Note: the PDK is modified. The flow below ran on IHP SG13G2 with a modified .lib file, in which the cells' delays, pin capacitances and power were randomly rescaled. The results are therefore not those of the original IHP SG13G2. The other PDK files (.lef, .gds, wire RC) are unchanged.

$ cat src/rtl/pc_seq_pkg.sv
// Shared definitions for the PC sequencer: FSM state encoding and the
// default address/instruction width.
package pc_seq_pkg;

  localparam int unsigned PC_SEQ_WIDTH = 32'd16;

  typedef enum logic [1:0] {
    ST_IDLE  = 2'd0,
    ST_FETCH = 2'd1,
    ST_ISSUE = 2'd2,
    ST_FLUSH = 2'd3
  } pc_seq_state_e;

endpackage

$ cat src/rtl/pcadder.sv
// Modular PC adder: C = A + B truncated to WIDTH bits, no carry out,
// so the PC wraps naturally at the top of the address space.
module pcadder #(
  parameter int unsigned WIDTH = 32'd16
) (
  input  logic [WIDTH-1:0] A,
  input  logic [WIDTH-1:0] B,
  output logic [WIDTH-1:0] C
);

  assign C = A + B;

endmodule

$ cat src/rtl/pc_sequencer.sv
// Instruction fetch sequencer: IDLE -> FETCH -> ISSUE loop with branch
// redirect through a one-cycle FLUSH state. All outputs are registered.
// Optional feature: define PC_SEQ_LINK_EN to add the CALL input and the
// LINK (return address) output.
module pc_sequencer
  import pc_seq_pkg::*;
#(
  parameter int unsigned      WIDTH    = PC_SEQ_WIDTH,
  parameter logic [WIDTH-1:0] RESET_PC = WIDTH'(16'h0000),
  parameter int unsigned      STEP     = 32'd1
) (
  input  logic             CLK,
  input  logic             RESET_N,
  input  logic             EN,
  input  logic             HALT,
  output logic             IMEM_REQ,
  output logic [WIDTH-1:0] IMEM_ADDR,
  input  logic             IMEM_ACK,
  input  logic [WIDTH-1:0] IMEM_DATA,
  output logic             INSTR_VALID,
  output logic [WIDTH-1:0] INSTR,
  output logic [WIDTH-1:0] INSTR_PC,
  input  logic             INSTR_READY,
  input  logic             BR_TAKEN,
  input  logic [WIDTH-1:0] BR_TARGET,
`ifdef PC_SEQ_LINK_EN
  input  logic             CALL,
  output logic [WIDTH-1:0] LINK,
`endif
  output logic [WIDTH-1:0] PC
);

  localparam logic [WIDTH-1:0] STEP_W = WIDTH'(STEP);

  pc_seq_state_e    state_q, state_d;
  logic [WIDTH-1:0] pc_q, pc_d;
  logic [WIDTH-1:0] instr_q, instr_d;
  logic [WIDTH-1:0] instr_pc_q, instr_pc_d;
  logic             imem_req_q, imem_req_d;
  logic             instr_valid_q, instr_valid_d;
  logic [WIDTH-1:0] pc_inc_s;

  pcadder #(.WIDTH(WIDTH)) u_pc_inc (
    .A (pc_q),
    .B (STEP_W),
    .C (pc_inc_s)
  );

  // Next-state, PC and capture logic; branch redirect outranks ACK/READY/HALT
  always_comb begin
    state_d    = state_q;
    pc_d       = pc_q;
    instr_d    = instr_q;
    instr_pc_d = instr_pc_q;
    case (state_q)
      ST_IDLE: begin
        if (BR_TAKEN) begin
          pc_d = BR_TARGET;
        end else if (EN) begin
          state_d = ST_FETCH;
        end else begin
          state_d = ST_IDLE;
        end
      end
      ST_FETCH: begin
        if (BR_TAKEN) begin
          pc_d    = BR_TARGET;
          state_d = ST_FLUSH;
        end else if (IMEM_ACK) begin
          instr_d    = IMEM_DATA;
          instr_pc_d = pc_q;
          pc_d       = pc_inc_s;
          state_d    = ST_ISSUE;
        end else begin
          state_d = ST_FETCH;
        end
      end
      ST_ISSUE: begin
        if (BR_TAKEN) begin
          pc_d    = BR_TARGET;
          state_d = ST_FETCH;
        end else if (INSTR_READY) begin
          state_d = HALT ? ST_IDLE : ST_FETCH;
        end else begin
          state_d = ST_ISSUE;
        end
      end
      ST_FLUSH: begin
        if (BR_TAKEN) begin
          pc_d = BR_TARGET;
        end else begin
          pc_d = pc_q;
        end
        state_d = ST_FETCH;
      end
      default: begin
        state_d = ST_IDLE;
      end
    endcase
    // Outputs are decoded from the next state so they are registered
    imem_req_d    = (state_d == ST_FETCH);
    instr_valid_d = (state_d == ST_ISSUE);
  end

  // FSM state and registered outputs
  always_ff @(posedge CLK or negedge RESET_N) begin
    if (!RESET_N) begin
      state_q       <= ST_IDLE;
      pc_q          <= RESET_PC;
      instr_q       <= '0;
      instr_pc_q    <= '0;
      imem_req_q    <= 1'b0;
      instr_valid_q <= 1'b0;
    end else begin
      state_q       <= state_d;
      pc_q          <= pc_d;
      instr_q       <= instr_d;
      instr_pc_q    <= instr_pc_d;
      imem_req_q    <= imem_req_d;
      instr_valid_q <= instr_valid_d;
    end
  end

`ifdef PC_SEQ_LINK_EN
  logic [WIDTH-1:0] link_q, link_d;
  logic [WIDTH-1:0] link_inc_s;

  pcadder #(.WIDTH(WIDTH)) u_link_inc (
    .A (instr_pc_q),
    .B (STEP_W),
    .C (link_inc_s)
  );

  // Return address is captured on a taken call while an instruction is issuing
  always_comb begin
    link_d = link_q;
    if ((state_q == ST_ISSUE) && BR_TAKEN && CALL) begin
      link_d = link_inc_s;
    end else begin
      link_d = link_q;
    end
  end

  // Link register
  always_ff @(posedge CLK or negedge RESET_N) begin
    if (!RESET_N) begin
      link_q <= '0;
    end else begin
      link_q <= link_d;
    end
  end

  assign LINK = link_q;
`else
  // Without the link feature there is no return-address state at all.
`endif

  assign IMEM_REQ    = imem_req_q;
  assign IMEM_ADDR   = pc_q;
  assign INSTR_VALID = instr_valid_q;
  assign INSTR       = instr_q;
  assign INSTR_PC    = instr_pc_q;
  assign PC          = pc_q;

endmodule

$ cat config.mk
export PLATFORM = ihp-sg13g2
export DESIGN_NAME = pc_sequencer
export DESIGN_NICKNAME = d
export VERILOG_FILES = /design/src/rtl/pc_seq_pkg.sv /design/src/rtl/pcadder.sv /design/src/rtl/pc_sequencer.sv
export SDC_FILE = /design/constraint.sdc
export NUM_CORES = 1
export LEC_CHECK = 0
export ABC_AREA = 1
export BUFFER_PORTS_ARGS = -buffer_cell sg13g2_buf_2
export CORE_MARGIN = 17
export CORE_UTILIZATION = 53
export DETAILED_ROUTE_END_ITERATION = 7
export LIB_FILES = /design/modified/sg13g2_stdcell_typ_1p20V_25C.lib
export PLACE_DENSITY = 0.83
export SLEW_MARGIN = 20
export SYNTH_ARGS = -nofsm -noshare
export SYNTH_HDL_FRONTEND = slang
export SYNTH_SLANG_ARGS = --single-unit
$ cat constraint.sdc
create_clock -name CLK -period 7 [get_ports CLK]
set_clock_uncertainty 0.2 [all_clocks]
set_input_delay 1.4 -clock CLK [delete_from_list [all_inputs] [get_ports CLK]]
set_output_delay 1.4 -clock CLK [all_outputs]
set_load 0.005 [all_outputs]
$ cat ihp-sg13g2_excerpts/config.mk
# From ihp-sg13g2/config.mk (excerpt)
# A value set with ?= is a default, which the design's own settings replace.
export DONT_USE_CELLS += \
sg13g2_lgcp_1 \
sg13g2_sighold \
sg13g2_slgcp_1 \
sg13g2_dfrbp_2
export IO_PLACER_V ?= Metal2
export IO_PLACER_H ?= Metal3
export CORE_MARGIN ?= 17.5
export PLACE_DENSITY ?= 0.65
export MIN_ROUTING_LAYER    ?= Metal2
export MAX_ROUTING_LAYER    ?= Metal5
$ cat ihp-sg13g2_excerpts/tech.lef
# From ihp-sg13g2/lef/sg13g2_tech.lef (excerpt)
LAYER Metal2
  TYPE ROUTING ;
  DIRECTION VERTICAL ;
  PITCH 0.48 ;
  WIDTH 0.20 ;
END Metal2
LAYER Metal3
  TYPE ROUTING ;
  DIRECTION HORIZONTAL ;
  PITCH 0.42 ;
  WIDTH 0.20 ;
END Metal3
LAYER Metal4
  TYPE ROUTING ;
  DIRECTION VERTICAL ;
  PITCH 0.48 ;
  WIDTH 0.20 ;
END Metal4
LAYER Metal5
  TYPE ROUTING ;
  DIRECTION HORIZONTAL ;
  PITCH 0.42 ;
  WIDTH 0.20 ;
END Metal5
# From ihp-sg13g2/lef/sg13g2_stdcell.lef (excerpt)
SITE CoreSite
  CLASS CORE ;
  SIZE 0.48 BY 3.78 ;
END CoreSite
$ cat ihp-sg13g2_excerpts/setRC.tcl
# From ihp-sg13g2/setRC.tcl (excerpt)
# Resistance in kohm and capacitance in pF, per um of wire. Final timing uses extracted values instead.
set_layer_rc -layer Metal2 -resistance 2.53519E-03 -capacitance 1.69121E-04
set_layer_rc -layer Metal3 -resistance 1.54329E-03 -capacitance 1.82832E-04
set_layer_rc -layer Metal4 -resistance 6.31424E-04 -capacitance 1.66454E-04
set_layer_rc -layer Metal5 -resistance 6.84051E-04 -capacitance 8.57431E-05
set_wire_rc -signal -resistance 2.07259E-03 -capacitance 1.73072E-04
set_wire_rc -clock -resistance 2.48603E-03 -capacitance 1.44812E-04
$ cat ihp-sg13g2_excerpts/modified/cells.lib
/* modified .lib: these are not the original PDK's values */
/* An excerpt, not the whole library; the values are the modified ones that the flow read. Cells:
   for some kinds of gate, the type with the most total area after synthesis (run 1). It also covers
   part of the worst setup path after synthesis (run 1). Some of that path's arcs have their delay
   table, with only the index points near the path's slews and loads. The other tables are samples,
   cut to their first index points. Everything else is left out. */
/* /design/modified/sg13g2_stdcell_typ_1p20V_25C.lib (modified) */
library (sg13g2_stdcell_typ_1p20V_25C) {
  delay_model : table_lookup;
  capacitive_load_unit (1,pf);
  leakage_power_unit : "1pW";
  time_unit : "1ns";
  voltage_unit : "1V";
  nom_voltage : 1.2;
  power_lut_template (POWER_7x7ds1) {
    variable_1 : input_transition_time;
    variable_2 : total_output_net_capacitance;
  }
  lu_table_template (TIMING_DELAY_7x7ds1) {
    variable_1 : input_net_transition;
    variable_2 : total_output_net_capacitance;
  }
  power_lut_template (passive_POWER_7x1ds1) {
    variable_1 : input_transition_time;
  }
  cell (sg13g2_a21o_1) {
    area : 12.7008;
    cell_leakage_power : 273.852;
    pin (X) {
      direction : "output";
      function : "((A1*A2)+B1)";
      timing () {
        related_pin : "A1";
        timing_sense : positive_unate;
        timing_type : combinational;
        cell_rise (TIMING_DELAY_7x7ds1) {
          index_1 ("0.0186, 0.0966, 0.174");
          index_2 ("0.001, 0.0234, 0.039");
          values ( \
            "0.112268, 0.210529, 0.271707", \
            "0.162134, 0.260568, 0.321717", \
            "0.197473, 0.297468, 0.358664" \
          );
        }
      }
    }
    pin (A1) {
      direction : "input";
      capacitance : 0.00366873;
      rise_capacitance : 0.00365847;
      fall_capacitance : 0.00367901;
    }
    pin (A2) {
      direction : "input";
      capacitance : 0.00378991;
      rise_capacitance : 0.00384938;
      fall_capacitance : 0.00373043;
    }
    pin (B1) {
      direction : "input";
      capacitance : 0.0035527;
      rise_capacitance : 0.00363955;
      fall_capacitance : 0.00346587;
    }
  }
  cell (sg13g2_buf_1) {
    area : 7.2576;
    cell_leakage_power : 202.983;
    pin (X) {
      direction : "output";
      function : "A";
      timing () {
        related_pin : "A";
        timing_sense : positive_unate;
        timing_type : combinational;
        cell_rise (TIMING_DELAY_7x7ds1) {
          index_1 ("0.0966, 0.174, 0.3294");
          index_2 ("0.0234, 0.039, 0.0648");
          values ( \
            "0.134305, 0.173588, 0.238221", \
            "0.153701, 0.192909, 0.257651", \
            "0.182434, 0.221567, 0.286017" \
          );
        }
      }
    }
    pin (A) {
      direction : "input";
      capacitance : 0.00276134;
      rise_capacitance : 0.00279713;
      fall_capacitance : 0.00272554;
    }
  }
  cell (sg13g2_dfrbpq_1) {
    area : 48.9888;
    cell_leakage_power : 806.615;
    pin (Q) {
      direction : "output";
      function : "IQ";
      timing () {
        related_pin : "CLK";
        timing_sense : non_unate;
        timing_type : rising_edge;
        cell_rise (TIMING_DELAY_7x7ds1) {
          index_1 ("0.0186, 0.0966, 0.174");
          index_2 ("0.001, 0.0234");
          values ( \
            "0.153186, 0.217125", \
            "0.190005, 0.254508", \
            "0.215161, 0.279545" \
          );
        }
      }
    }
    pin (CLK) {
      direction : "input";
      capacitance : 0.00368367;
      rise_capacitance : 0.00394924;
      fall_capacitance : 0.00337385;
      internal_power () {
        rise_power (passive_POWER_7x1ds1) {
          index_1 ("0.0186, 0.0966, 0.174");
          values ( \
            "0.00751182, 0.00724914, 0.00726709" \
          );
        }
      }
    }
    pin (D) {
      direction : "input";
      capacitance : 0.00188809;
      rise_capacitance : 0.00187467;
      fall_capacitance : 0.00190153;
    }
    pin (RESET_B) {
      direction : "input";
      capacitance : 0.00676526;
      rise_capacitance : 0.00677846;
      fall_capacitance : 0.00675425;
    }
    ff (IQ,IQN) {
      clear : "RESET_B'";
      clocked_on : "CLK";
      next_state : "D";
    }
  }
  cell (sg13g2_inv_1) {
    area : 5.4432;
    cell_leakage_power : 90.7246;
    pin (Y) {
      direction : "output";
      function : "!(A)";
      timing () {
        related_pin : "A";
        timing_sense : negative_unate;
        timing_type : combinational;
        cell_rise (TIMING_DELAY_7x7ds1) {
          index_1 ("0.0186, 0.0966, 0.174, 0.3294");
          index_2 ("0.001, 0.0234, 0.039");
          values ( \
            "0.03496, 0.144325, 0.217833", \
            "0.0677168, 0.216544, 0.292981", \
            "0.0840808, 0.273751, 0.359103", \
            "0.104465, 0.362248, 0.469904" \
          );
        }
      }
    }
    pin (A) {
      direction : "input";
      capacitance : 0.00338359;
      rise_capacitance : 0.00344466;
      fall_capacitance : 0.00332254;
    }
  }
  cell (sg13g2_mux2_1) {
    area : 18.144;
    cell_leakage_power : 532.092;
    pin (X) {
      direction : "output";
      function : "(!S*A0)+(S*A1)";
      timing () {
        related_pin : "A0";
        timing_sense : positive_unate;
        timing_type : combinational;
        cell_rise (TIMING_DELAY_7x7ds1) {
          index_1 ("0.0186, 0.0966");
          index_2 ("0.001, 0.0234");
          values ( \
            "0.110423, 0.209128", \
            "0.16006, 0.25923" \
          );
        }
      }
      internal_power () {
        related_pin : "S";
        rise_power (POWER_7x7ds1) {
          index_1 ("0.0186, 0.0966, 0.174");
          index_2 ("0.001, 0.0234");
          values ( \
            "0.00889523, 0.00926822", \
            "0.00880572, 0.0091598", \
            "0.00877515, 0.00905984" \
          );
        }
      }
    }
    pin (A0) {
      direction : "input";
      capacitance : 0.00369813;
      rise_capacitance : 0.0037546;
      fall_capacitance : 0.00364165;
    }
    pin (A1) {
      direction : "input";
      capacitance : 0.00383653;
      rise_capacitance : 0.00389278;
      fall_capacitance : 0.00378029;
    }
    pin (S) {
      direction : "input";
      capacitance : 0.00671691;
      rise_capacitance : 0.00677846;
      fall_capacitance : 0.00665536;
    }
  }
  cell (sg13g2_nand2_1) {
    area : 7.2576;
    cell_leakage_power : 148.679;
    pin (Y) {
      direction : "output";
      function : "!(A*B)";
      timing () {
        related_pin : "B";
        timing_sense : negative_unate;
        timing_type : combinational;
        cell_fall (TIMING_DELAY_7x7ds1) {
          index_1 ("0.0966, 0.174");
          index_2 ("0.001, 0.0234, 0.039");
          values ( \
            "0.0764088, 0.211277, 0.293796", \
            "0.0946831, 0.25134, 0.337923" \
          );
        }
      }
    }
    pin (A) {
      direction : "input";
      capacitance : 0.00317452;
      rise_capacitance : 0.0032204;
      fall_capacitance : 0.00312864;
    }
    pin (B) {
      direction : "input";
      capacitance : 0.00327593;
      rise_capacitance : 0.00340563;
      fall_capacitance : 0.00314622;
    }
  }
  cell (sg13g2_nor2b_1) {
    area : 9.072;
    cell_leakage_power : 233.162;
    pin (Y) {
      direction : "output";
      function : "!(A+!B_N)";
      timing () {
        related_pin : "A";
        timing_sense : negative_unate;
        timing_type : combinational;
        cell_rise (TIMING_DELAY_7x7ds1) {
          index_1 ("0.0186, 0.0966");
          index_2 ("0.001, 0.0234, 0.039");
          values ( \
            "0.0536894, 0.255494, 0.392549", \
            "0.0885462, 0.309107, 0.446337" \
          );
        }
      }
    }
    pin (A) {
      direction : "input";
      capacitance : 0.00380052;
      rise_capacitance : 0.00389659;
      fall_capacitance : 0.00370445;
    }
    pin (B_N) {
      direction : "input";
      capacitance : 0.00294571;
      rise_capacitance : 0.00298497;
      fall_capacitance : 0.00290646;
    }
  }
  cell (sg13g2_o21ai_1) {
    area : 9.072;
    cell_leakage_power : 355.858;
    pin (Y) {
      direction : "output";
      function : "!((A1+A2)*B1)";
      timing () {
        related_pin : "A1";
        timing_sense : negative_unate;
        timing_type : combinational;
        cell_rise (TIMING_DELAY_7x7ds1) {
          index_1 ("0.0186, 0.0966, 0.174, 0.3294");
          index_2 ("0.001, 0.0234");
          values ( \
            "0.0975886, 0.326495", \
            "0.139209, 0.373807", \
            "0.166271, 0.414297", \
            "0.204663, 0.488401" \
          );
        }
      }
      internal_power () {
        related_pin : "B1";
        rise_power (POWER_7x7ds1) {
          index_1 ("0.0186, 0.0966");
          index_2 ("0.001, 0.0234");
          values ( \
            "0.00101842, 0.00132726", \
            "0.000926194, 0.00118532" \
          );
        }
      }
    }
    pin (A1) {
      direction : "input";
      capacitance : 0.00502361;
      rise_capacitance : 0.00516163;
      fall_capacitance : 0.00488559;
    }
    pin (A2) {
      direction : "input";
      capacitance : 0.00497749;
      rise_capacitance : 0.00525603;
      fall_capacitance : 0.00469895;
    }
    pin (B1) {
      direction : "input";
      capacitance : 0.00478235;
      rise_capacitance : 0.00491643;
      fall_capacitance : 0.00464826;
    }
  }
  cell (sg13g2_xnor2_1) {
    area : 14.5152;
    cell_leakage_power : 545.348;
    pin (Y) {
      direction : "output";
      function : "!(A^B)";
      timing () {
        related_pin : "A";
        timing_sense : non_unate;
        timing_type : combinational;
        cell_rise (TIMING_DELAY_7x7ds1) {
          index_1 ("0.0186, 0.0966, 0.174");
          index_2 ("0.001, 0.0234, 0.039");
          values ( \
            "0.0848579, 0.290807, 0.431101", \
            "0.127823, 0.340989, 0.481851", \
            "0.154514, 0.384333, 0.526411" \
          );
        }
      }
    }
    pin (A) {
      direction : "input";
      capacitance : 0.00725211;
      rise_capacitance : 0.00729492;
      fall_capacitance : 0.00720929;
    }
    pin (B) {
      direction : "input";
      capacitance : 0.00656392;
      rise_capacitance : 0.0065914;
      fall_capacitance : 0.00653644;
    }
  }
}
The following results are with the modified .lib, not the original.
# --- Word level (Yosys, flattened, before mapping) ---
# Cells that the tools add are included.
totals:
  word_cells: 31
  out_inout_bits: 66
  regBits: 52
classes:
  muxes: 12
  n_bitwise: 1
  reduce_logical: 4
  n_eq_ne: 7
  n_addsub: 1
op_table:
  columns: ["cell", "count"]
  rows:
  - ["16-bit 2-to-1 mux", 3]
  - ["16-bit case mux with 2 select lines", 1]
  - ["16-bit by 1-bit adder with 16-bit output (second input constant)", 1]
  - ["2-bit 2-to-1 mux", 5]
  - ["2-bit case mux with 4 select lines", 1]
  - ["2-bit equality test (second input constant)", 3]
  - ["2-bit by 1-bit equality test with 1-bit output (second input constant)", 2]
  - ["3-bit != test (second input constant)", 1]
  - ["3-bit AND reduction", 1]
  - ["3-bit OR reduction", 1]
  - ["2-bit logical NOT", 1]
  - ["1-bit 2-to-1 mux", 2]
  - ["2-bit by 1-bit != test with 1-bit output (second input constant)", 1]
  - ["2-bit AND reduction", 1]
  - ["1-bit inverter", 1]

# --- Longest topological paths before layout ---
# Gate-level depths: netlist (run 1).
logic_depth:
  ltp_word: 5
  depth_mapped: 11
  depth_no_buf: 11

# --- By module ---
# From an unflattened synthesis (run 1), not the netlist that was laid out.
hier_totals:
  cells_unflattened: 421
  area_unflattened_um2: 5733.5
modules_own_cells:
  columns: ["module", "cells_per_inst", "area_per_inst_um2", "seq_area_each_um2", "n_inst"]
  rows:
  - ["pc_sequencer", 303, 4681.2, 2547.4, 1]
  - ["pcadder", 118, 1052.4, 0.0, 1]

# --- Worst setup path after synthesis (run 1) ---
# Ideal clock, no wire load.
synth_path:
  path_kind: "input-to-reg"
  start: "in BR_TAKEN"
  end: "reg pc_q[6], in the netlist IMEM_ADDR[6]"
  setup_slack_ns: 3.929
  t_arrival_ns: 2.732
  setup_ns: 0.138
  n_path_buf: 2
  required_time_ns: 6.662
  cell_stages: 7
  cell_sequence: "inv_1 nand2_1 inv_1 buf_1 buf_1 o21ai_1 o21ai_1"
synth_between:
  elab_chain_cells: 2
synth_rtl:
  columns: ["item", "line", "source"]
  rows:
  - ["start, declared", "pc_sequencer.sv:24", "input logic BR_TAKEN,"]
  - ["16-bit 2-to-1 mux (tied with other cells)", "pc_sequencer.sv:66", "if (BR_TAKEN) begin"]
  - ["16-bit case mux with 2 select lines / 2-bit AND reduction (equally long branches)", null, null]
  - ["end signal, assigned", "pc_sequencer.sv:116", "pc_q <= pc_d;"]
  - ["end, declared", "pc_sequencer.sv:36", "logic [WIDTH-1:0] pc_q, pc_d;"]
# Several ways; a longest one is shown, not always the timed one.
# A chain may end at the register's enable or synchronous reset.

# --- Worst setup path in the final report (run 1) ---
layout_path:
  start: "reg pc_q[0], in the netlist IMEM_ADDR[0]"
  end: "reg pc_q[13], in the netlist IMEM_ADDR[13]"
layout_between:
  elab_chain_cells: 4
layout_rtl:
  columns: ["item", "line", "source"]
  rows:
  - ["16-bit by 1-bit adder with 16-bit output", "pcadder.sv:11", "assign C = A + B;"]
  - ["16-bit 2-to-1 mux", "pc_sequencer.sv:69", "end else if (IMEM_ACK) begin"]
  - ["16-bit 2-to-1 mux", "pc_sequencer.sv:66", null]
  - ["16-bit case mux with 2 select lines", "pc_sequencer.sv:55", "case (state_q)"]
# No other way between the ends. The select of a mux whose other input is x is not followed.

# --- Use of the excerpt's cells after synthesis (run 1) ---
synth_cell_usage:
  columns: ["cell_type", "count", "area_um2"]
  rows:
  - ["dfrbpq_1", 52, 2547.4]
  - ["o21ai_1", 46, 417.3]
  - ["mux2_1", 17, 308.4]
  - ["nand2_1", 41, 297.6]
  - ["buf_1", 25, 181.4]
  - ["inv_1", 25, 136.1]
  - ["xnor2_1", 6, 87.1]
  - ["a21o_1", 6, 76.2]
  - ["nor2b_1", 8, 72.6]
  - ["other types (8)", 27, 268.4]
  - ["all cells", 253, 4392.5]

# --- Worst setup path after synthesis (run 1), arc by arc ---
# Ideal clock, no wire load.
synth_path_start:
  path_kind: "input-to-reg"
  input_arrival_ns: 1.4000
synth_path_arcs:
  columns: ["cell_type", "pins", "edges", "input_slew_ns", "fanout", "output_load_pF", "arc_delay_ns", "out_arrival_ns"]
  rows:
  - ["inv_1", "A to Y", "fall to rise", 0.0000, 4, 0.0171, 0.0992, 1.4992]
  - ["nand2_1", "B to Y", "rise to fall", 0.1249, 10, 0.0383, 0.3062, 1.8054]
  - ["inv_1", "A to Y", "fall to rise", 0.3152, 3, 0.0117, 0.2229, 2.0283]
  - ["buf_1", "A to X", "rise to rise", 0.1838, 10, 0.0481, 0.2175, 2.2457]
  - ["buf_1", "A to X", "rise to rise", 0.1834, 10, 0.0412, 0.2002, 2.4459]
  - ["o21ai_1", "A2 to Y", "rise to fall", 0.1585, 1, 0.0049, 0.1364, 2.5822]
  - ["o21ai_1", "A1 to Y", "fall to rise", 0.1018, 1, 0.0019, 0.1502, 2.7325]
synth_capture:
  t_arrival_ns: 2.7325
  required_time_ns: 6.6615
  setup_slack_ns: 3.9291

The following results are with the modified .lib, not the original.
==> impl_results.md, run 1 <==
* Initial Util at 55.7%
* CTS clk-pin slew, worst paths at 0.05 ns
* Number of max-cap violations at 0
* Post-Synthesis Cells at 253
* I/O pin count at 105
* WL/cell at 25.2 um
* First-pass GRT wire length at 14.1 mm
* #FFs+latches synth at 52
* Sink of the worst hold path: INSTR_PC[3]
* RSZ-0062 raised after global routing: false
* Most common cell after layout, fill and taps aside: buf_2
* Tap cell count at 0
* DRC viols at 0
* Outcome: complete, no violations
* Post-synthesis mux area share at 7.02%
* Synthesis Warnings at 1
* Routability cong. at 0.502
* Final Slew Violations at 0
* Logic pwr share at 34.9%
* DIE HEIGHT at 125 um
* Post-synthesis simple-gate area fraction at 12.8%
* Drt pass-1 iters at 4
* Final setup vio count at 0
* DR vias/cell at 5.52
* Site Rows at 23
* Core area at 7890 um^2
* GRT Resource Usage Total at 8.35%
* CP Max Fanout at 6
* Share of layout cells above drive strength 1 at 31.6%
* Pins over their fanout limit at 0
* Placed instance area at 5310 um^2
* CP arrival at 2.93 ns
* Sequential area share after synthesis at 58.0%
* Yosys cell types at 17
* Clock tree buffer depth at 2
* LEAKAGE at 0.367 uW
* XOR/XNOR share of the synthesized area at 1.98%
* Worst-Skew Late Latency at 0.22 ns
* Worst r2r path cells at 10
* Part of the power in registers at 53.4%
* Nature of the critical path startpoint: flip-flop
* Max Fclk at 331 MHz
* Setup WS post-layout at 3.98 ns
* Clock buffer count from CTS at 9
* Area growth, synth to finish at 24.5%
* GRT overflow at 0
* CTS sink cnt at 52
* Finished Core Util at 69.3%
* Post-synthesis compound-gate area fraction at 13.0%
* Die X at 125 um
* Fin crit period at 3.02 ns
* Hold wc startpoint: INSTR_PC[3]
* Post-CTS setup repair buffer count at 0
* Worst slack, placed at 3.84 ns
* Relative slew slack at 84.1%
* Final WL at 9.24 mm
* Vias post-DR at 2027
* Commonest cells after routing, fill and taps aside: 104 x buf_2, 52 x dfrbpq_1, 46 x o21ai_1
* Final hold violation count at 0
* Vias in the first global route at 2125
* Critical setup path kind: reg2reg
* Multi-input logic area at 1530 um^2
* TritonCTS clock tree: built
* Reg-to-reg startpoint: IMEM_ADDR[0]
* Required @ worst endpoint at 6.90 ns
* Post_cts resized at 0
* Reg2reg setup slack at 3.98 ns
* Fin crit share at 43.2%
* Sw Share at 37.6%
* ANT nets after route at 0
* Cells after DPL at 354
* Nets at 404
* Root Driver: buf_4
* Post-Layout Cell Count at 367
* Syn Nets at 292
* Largest net degree at the start of global routing at 9
* Initial antenna violation count at 0
* Hold path depth at 2
* Pint at 564 uW
* NetSw at 339 uW
* Initial drt markers at 134
* R2r endpoint: IMEM_ADDR[13]
* Register Area at 2550 um^2
* Pwr dens at 165 nW/um^2
* Hold WC Path Type: reg2reg
* Least-Margin Pin Slew at 0.398 ns
* I/O Buffers at 104
* Largest family of logic cells by synthesized area: compound AO/OA/AOI/OAI gates
* Post-CTS Hold Fix Bufs at 0
* Setup_tns at 0 ns
* Crit. End Element: flip-flop
* Clock network power share at 11.7%
* DP HPWL at 7.56 mm
* Mapped Area at 4390 um^2
* H-tree levels at 3
* Mapped Avg Cell Area at 17.4 um^2
* Design area at 5470 um^2
* # fillers at 394
* Antenna Cells at 0
* VDD IR max at 2.37 mV
* Die area at 15600 um^2
## layout make-up
cell class                      count  area share, %
Sequential cell                    52           46.6
Inverter                           25           2.49
Clock inverter                      4          0.398
Timing Repair Buffer              126           20.2
Clock buffer                        9           2.39
Multi-Input combinational cell    151           27.9
## per-stage QoR
step / hold WS, ns / total power, uW
after floorplan: 0.121 / 648
after global placement: 0.125 / 795
after detailed placement: 0.133 / 807
after CTS: 0.149 / 913
after global routing: 0.167 / 971
final: 0.147 / 904
## synthesized netlist by cell type
library cell	n	area share, %
nand2_1	41	6.8
xnor2_1	6	2.0
nor2b_1	8	1.7
a21o_1	6	1.7
nor3_2	1	0.37
o21ai_1	46	9.5
dfrbpq_1	52	58
nand4_1	6	1.5
nor2_2	2	0.50
nand2b_1	3	0.62
a21oi_1	5	1.0
nor2_1	2	0.33
a22oi_1	3	0.74
nand3_1	5	1.0
buf_1	25	4.1
mux2_1	17	7.0
inv_1	25	3.1
## critical path, stage by stage, from the launching register on
cell,delay (ns)
dfrbpq_1,0.25
nand3_1,0.27
nor3_2,0.28
nand4_1,0.44
nor2_2,0.26
nand4_1,0.41
nor2_2,0.32
xnor2_1,0.24
nand2_1,0.10
nand2b_1,0.07
nand2_1,0.07
## power by group through the flow
stage	combinational [uW]	clock (uW)	sequential, uW
after floorplan	173	0	474
after global placement	312	0	483
after global routing	354	120	498
after CTS	322	107	484
final	315	105	483
after detailed placement	320	0	487
## metal layers
layer / wire, um / vias to the layer above / global-route usage [%]
Metal2: 5500 / 901 / 24.0
Metal4: 201 / 0 / 0.152
Metal5: 0 / - / 0
Metal3: 3540 / 33 / 11.0
Metal1: - / 1093 / -
## sequential cells by signal (all words and copies together), names as in the netlist
name / count
INSTR_PC: 16
INSTR: 16
IMEM_REQ: 1
IMEM_ADDR: 16
INSTR_VALID: 1
state_q: 2
## worst max-delay path by stage
stage                         end         start  cells past startpoint
floorplan            IMEM_ADDR[6]      BR_TAKEN                      7
global placement     IMEM_ADDR[3]      BR_TAKEN                     10
detailed placement   IMEM_ADDR[8]      BR_TAKEN                      9
CTS                 IMEM_ADDR[13]  IMEM_ADDR[0]                     10
global route        IMEM_ADDR[13]  IMEM_ADDR[0]                     10
finish              IMEM_ADDR[13]  IMEM_ADDR[0]                     10
## cell families (layout without fill, tap and decap cells)
kind of cell | Yosys count | in the layout
AO/OA/AOI/OAI | 60 | 60
AND/OR/NAND/NOR | 68 | 68
flip-flops | 52 | 52
multiplexers | 17 | 17
XOR/XNOR | 6 | 6
buffers and inverters | 50 | 164
(Power assumes the default switching activity.)
==> run 2, diff against run 1 <==
CORE_UTILIZATION = 45   (was 53)
PLACE_DENSITY = 0.74   (was 0.83)
clock period = 2.78 ns   (was 7 ns; I/O delays follow)
The following results are with the modified .lib, not the original.
==> run 2 against run 1 <==
Compared with the run above:
- critical path type unchanged
- worst hold slack worse by 0.0043 ns
- sequential power rose to 2.5 times the previous value
- die area up 13%
- cell area up 1.5%
- flip-flop and latch count unchanged
- via count up 1.1%
- utilization down 9.7 points
- critical endpoint unchanged
- sequential share of layout area down 0.67 points
- combinational power rose to 2.6 times the previous value
- fmax up 18%
==> impl_results.md, run 2 (same netlist as run 1, synthesis figures left out) <==
* Nets at 414
* DRC viols at 0
* Crit. End Element: flip-flop
* Commonest cells after routing, fill and taps aside: 106 x buf_2, 52 x dfrbpq_1, 46 x o21ai_1
* WL/cell at 25.4 um
* Least-Margin Pin Slew at 0.316 ns
* Outcome: complete, no violations
* Final Slew Violations at 0
* Fin crit share at 92.6%
* Number of max-cap violations at 0
* Site Rows at 25
* CP arrival at 2.46 ns
* Root Driver: buf_4
* Core area at 9300 um^2
* Largest net degree at the start of global routing at 9
* Critical setup path kind: reg2reg
* Area growth, synth to finish at 26.3%
* Initial drt markers at 135
* Hold WC Path Type: reg2reg
* Vias post-DR at 2050
* Metal3 routed WL at 3.72 mm
* Max Fclk at 389 MHz
* Antenna Cells at 0
* Finished Core Util at 59.6%
* DIE HEIGHT at 133 um
* Initial antenna violation count at 0
* TritonCTS clock tree: built
* RSZ-0062 raised after global routing: false
* CP Max Fanout at 6
* CTS sink cnt at 52
* Post-Layout Cell Count at 377
* I/O pin count at 105
* Required @ worst endpoint at 2.67 ns
* I/O Buffers at 104
* Final WL at 9.58 mm
* Post-CTS Hold Fix Bufs at 0
* Setup_tns at 0 ns
* DP HPWL at 7.88 mm
* ANT nets after route at 0
* Most common cell after layout, fill and taps aside: buf_2
* Nature of the critical path startpoint: flip-flop
* Relative slew slack at 87.4%
* Vias in the first global route at 2145
* CTS clk-pin slew, worst paths at 0.05 ns
* Tap cell count at 0
* Highest routed layer: Metal4
* Routability cong. at 0.490
* Pwr dens at 412 nW/um^2
* Cells after DPL at 359
* GRT overflow at 0
* Fin crit period at 2.57 ns
* Initial Util at 47.2%
* First-pass GRT wire length at 14.6 mm
* Final hold violation count at 0
* Die area at 17600 um^2
* Die X at 133 um
* LEAKAGE at 0.539 uW
* Pins over their fanout limit at 0
* Share of layout cells above drive strength 1 at 31.6%
* Clock tree buffer depth at 2
* DR vias/cell at 5.44
* WL Metal2 at 5.74 mm
* VDD IR max at 4.75 mV
* GRT Resource Usage Total at 7.44%
* Drt pass-1 iters at 4
* Final setup vio count at 0
* H-tree levels at 3
* Worst-Skew Late Latency at 0.21 ns
* WL Metal4 at 123 um
* Clock buffer count from CTS at 9
run 2: changes by cell type in the layout (fill, tap and decap cells not counted), sizes merged:
cell,before,now
buf,135,145
run 2: where the power goes:
group | switching, uW | internal [uW]
combinational | 477 | 327
sequential | 197 | 1020
clock | 188 | 78.8
run 2: area by class of cell:
class | instances | area, um^2
Fill cell | 512 | 3750
Inverter | 25 | 136
Clock inverter | 4 | 21.8
Timing Repair Buffer | 136 | 1180
Sequential cell | 52 | 2550
Multi-Input combinational cell | 151 | 1530
Clock buffer | 9 | 131
run 2: worst max-delay path, cell delays in order, from the launching register on:
cell and delay [ns]:
dfrbpq_1 0.25, nand3_1 0.30, nor3_2 0.29, nand4_1 0.22
buf_2 0.12, nor2_2 0.14, nand4_1 0.20, buf_2 0.12
nor2_2 0.15, xnor2_1 0.20, nand2_1 0.10, nand2b_1 0.08
nand2_1 0.08
run 2: layer usage:
layer	up-vias	track usage, %
Metal5	-	0
Metal1	1115	-
Metal4	0	0
Metal3	21	10.2
Metal2	914	20.9
run 2: per-stage QoR:
stage | power [uW] | setup WS, ns | area [um^2] | hold slack (ns)
after floorplan | 1630 | 0.271 | 4390 | 0.121
after global placement | 2020 | 0.158 | 5350 | 0.126
after detailed placement | 2040 | -0.0471 | 5350 | 0.131
after CTS | 2310 | 0.115 | 5520 | 0.147
after global routing | 2460 | 0.0399 | 5550 | 0.160
final | 2290 | 0.206 | 5550 | 0.143
run 2: repair_timing:
action,in CTS,in global routing
pin swaps,1,2
setup buffers,2,3
gates resized for setup,0,1
setup endpoints to repair,3,3
run 2: worst paths after layout:
path,cells past startpoint,start,endpoint,slack (ns)
max in group asynchronous,4,RESET_N,INSTR_PC[11],1.37
setup reg to reg,12,IMEM_ADDR[0],IMEM_ADDR[13],0.21
hold reg to reg,2,INSTR_PC[4],INSTR_PC[4],0.14
min in group asynchronous,1,RESET_N,IMEM_ADDR[9],0.33
hold / removal,2,INSTR_PC[4],INSTR_PC[4],0.14
setup / recovery,12,IMEM_ADDR[0],IMEM_ADDR[13],0.21
==> run 3, diff against run 2 <==
==> constraint.sdc (replaced) <==
create_clock -name CLK -period 2.78 [get_ports CLK]
set_clock_uncertainty 0.2 [all_clocks]
set_input_delay 0.139 -clock CLK [delete_from_list [all_inputs] [get_ports CLK]]
set_output_delay 0.139 -clock CLK [all_outputs]
set_load 0.005 [all_outputs]
The following results are with the modified .lib, not the original.
==> run 3 against run 2 <==
Compared with the run above:
- clock-buffer cell count unchanged
- register-to-register slack about the same
- sequential power about the same
- setup slack better by 0.0019 ns
- clock power about the same
- global-route usage up 0.48 points
- worst hold slack worse by 0.067 ns
- sequential share of layout area down 2.1 points
- fmax about the same
- total power up 1.0%
- first-iteration DRC count up 2.2%
==> impl_results.md, run 3 (same netlist as run 1, synthesis figures left out) <==
* DRC viols at 0
* Hold WC Path Type: in2reg
* Required @ worst endpoint at 2.68 ns
* Fin crit share at 92.5%
* Worst-Skew Late Latency at 0.22 ns
* Routability cong. at 0.492
* Outcome: complete, no violations
* Delay-heaviest family, CP: simple AND/OR/NAND/NOR gates
* Die area at 17600 um^2
* Most common cell after layout, fill and taps aside: buf_2
* Metal2 Resource Use GR at 22.2%
* Site Rows at 25
* Vias post-DR at 2192
* GR Layer Usage Metal3 at 10.5%
* Pwr dens at 397 nW/um^2
* Final setup vio count at 0
* Clock tree buffer depth at 2
* Max Fclk at 389 MHz
* CTS clk-pin slew, worst paths at 0.05 ns
* GRT overflow at 0
* First-pass GRT wire length at 15.2 mm
* Drt pass-1 iters at 4
* Root Driver: buf_4
* VDD IR max at 3.54 mV
* Pins over their fanout limit at 0
* Hold path depth at 3
* DR vias/cell at 5.61
* I/O Buffers at 104
* Core area at 9300 um^2
* LEAKAGE at 0.511 uW
* Slowest cell on crit path: nand3_1
* Nets at 428
* Largest net degree at the start of global routing at 9
* Initial Util at 47.2%
* Least-Margin Pin Slew at 0.380 ns
* CP peak stage delay at 0.29 ns
* Nature of the critical path startpoint: flip-flop
* CTS sink cnt at 52
* Buf/Inv on CP at 2
* RSZ-0062 raised after global routing: true
* Commonest cells after routing, fill and taps aside: 105 x buf_2, 52 x dfrbpq_1, 46 x o21ai_1
* Area growth, synth to finish at 32.5%
* WP depth at 12
* TritonCTS clock tree: built
* Fin crit period at 2.57 ns
* GRT Resource Usage Total at 7.93%
* Share of layout cells above drive strength 1 at 30.2%
* Final Slew Violations at 0
* Die X at 133 um
* WL/cell at 26.1 um
* Total Power at 2310 uW
* Crit. End Element: flip-flop
* Cells after DPL at 356
* Worst-path cell chain: nand3_1, nor3_2, nand4_1, buf_2, nor2_2, nand4_1, buf_1, nor2_2, xnor2_1, nand2_1, nand2b_1, nand2_1
* Critical setup path kind: reg2reg
* CP Max Fanout at 6
* Final WL at 10.2 mm
* DP HPWL at 7.86 mm
* CP arrival at 2.47 ns
* Tap cell count at 0
* H-tree levels at 3
* Antenna Cells at 0
* Number of max-cap violations at 0
* Gr busiest metal: Metal2
* ANT nets after route at 0
* Vias in the first global route at 2240
* Finished Core Util at 62.6%
* Initial drt markers at 138
* Worst r2r path cells at 12
* Clock buffer count from CTS at 9
* Global-route Metal4 utilization at 0.505%
* I/O pin count at 105
* Relative slew slack at 84.8%
* DIE HEIGHT at 133 um
* Final hold violation count at 0
* Initial antenna violation count at 0
* Post-Layout Cell Count at 391
[run 3: worst min-delay path: cells and delay by family]
kind                   cells  cell delay, ns
AO/OA/AOI/OAI              2            0.26
buffers and inverters      1            0.05
[run 3: power by group]
part	switching [uW]	total [uW]	internal, uW
combinational	492	827	335
sequential	196	1210	1020
clock	190	269	78.7
[run 3: through the flow]
stage,TNS [ns],setup slack [ns],hold WS [ns],cell area [um^2]
global route,-0.0461,-0.0256,0.0600,5820
global placement,0,0.147,0.126,5330
detailed placement,0,0.0202,0.133,5330
CTS,0,0.175,0.0655,5810
finish,0,0.208,0.0757,5820
floorplan,0,0.271,0.0341,4390
[run 3: metal layers]
metal,vias to the layer above,share of wire [%],wire length (um)
Metal2,1002,58,5940
Metal5,-,0,0
Metal3,44,38,3870
Metal1,1146,-,-
Metal4,0,4.0,408
[run 3: worst paths after layout]
kind | startpoint | end | slack, ns
max | IMEM_ADDR[0] | IMEM_ADDR[13] | 0.21
min | BR_TARGET[6] | IMEM_ADDR[6] | 0.08
max reg2reg | IMEM_ADDR[0] | IMEM_ADDR[13] | 0.21
min reg2reg | INSTR_PC[5] | INSTR_PC[5] | 0.14
max in group asynchronous | RESET_N | INSTR_PC[0] | 1.34
min in group asynchronous | RESET_N | INSTR_VALID | 0.27
[run 3: timing repair]
item | 4_1_cts | 5_1_grt
setup endpoints to repair | 1 | 3
gates resized for setup | 0 | 1
hold buffers | 19 | 0
pin swaps | 1 | 2
setup buffers | 2 | 1
endpoints found under the hold margin | 21 | 0
[run 3: layout make-up]
class,count,area (um^2)
Inverter,25,136
Clock inverter,4,21.8
Timing Repair Buffer,150,1450
Fill cell,495,3480
Clock buffer,9,131
Multi-Input combinational cell,151,1530
Sequential cell,52,2550
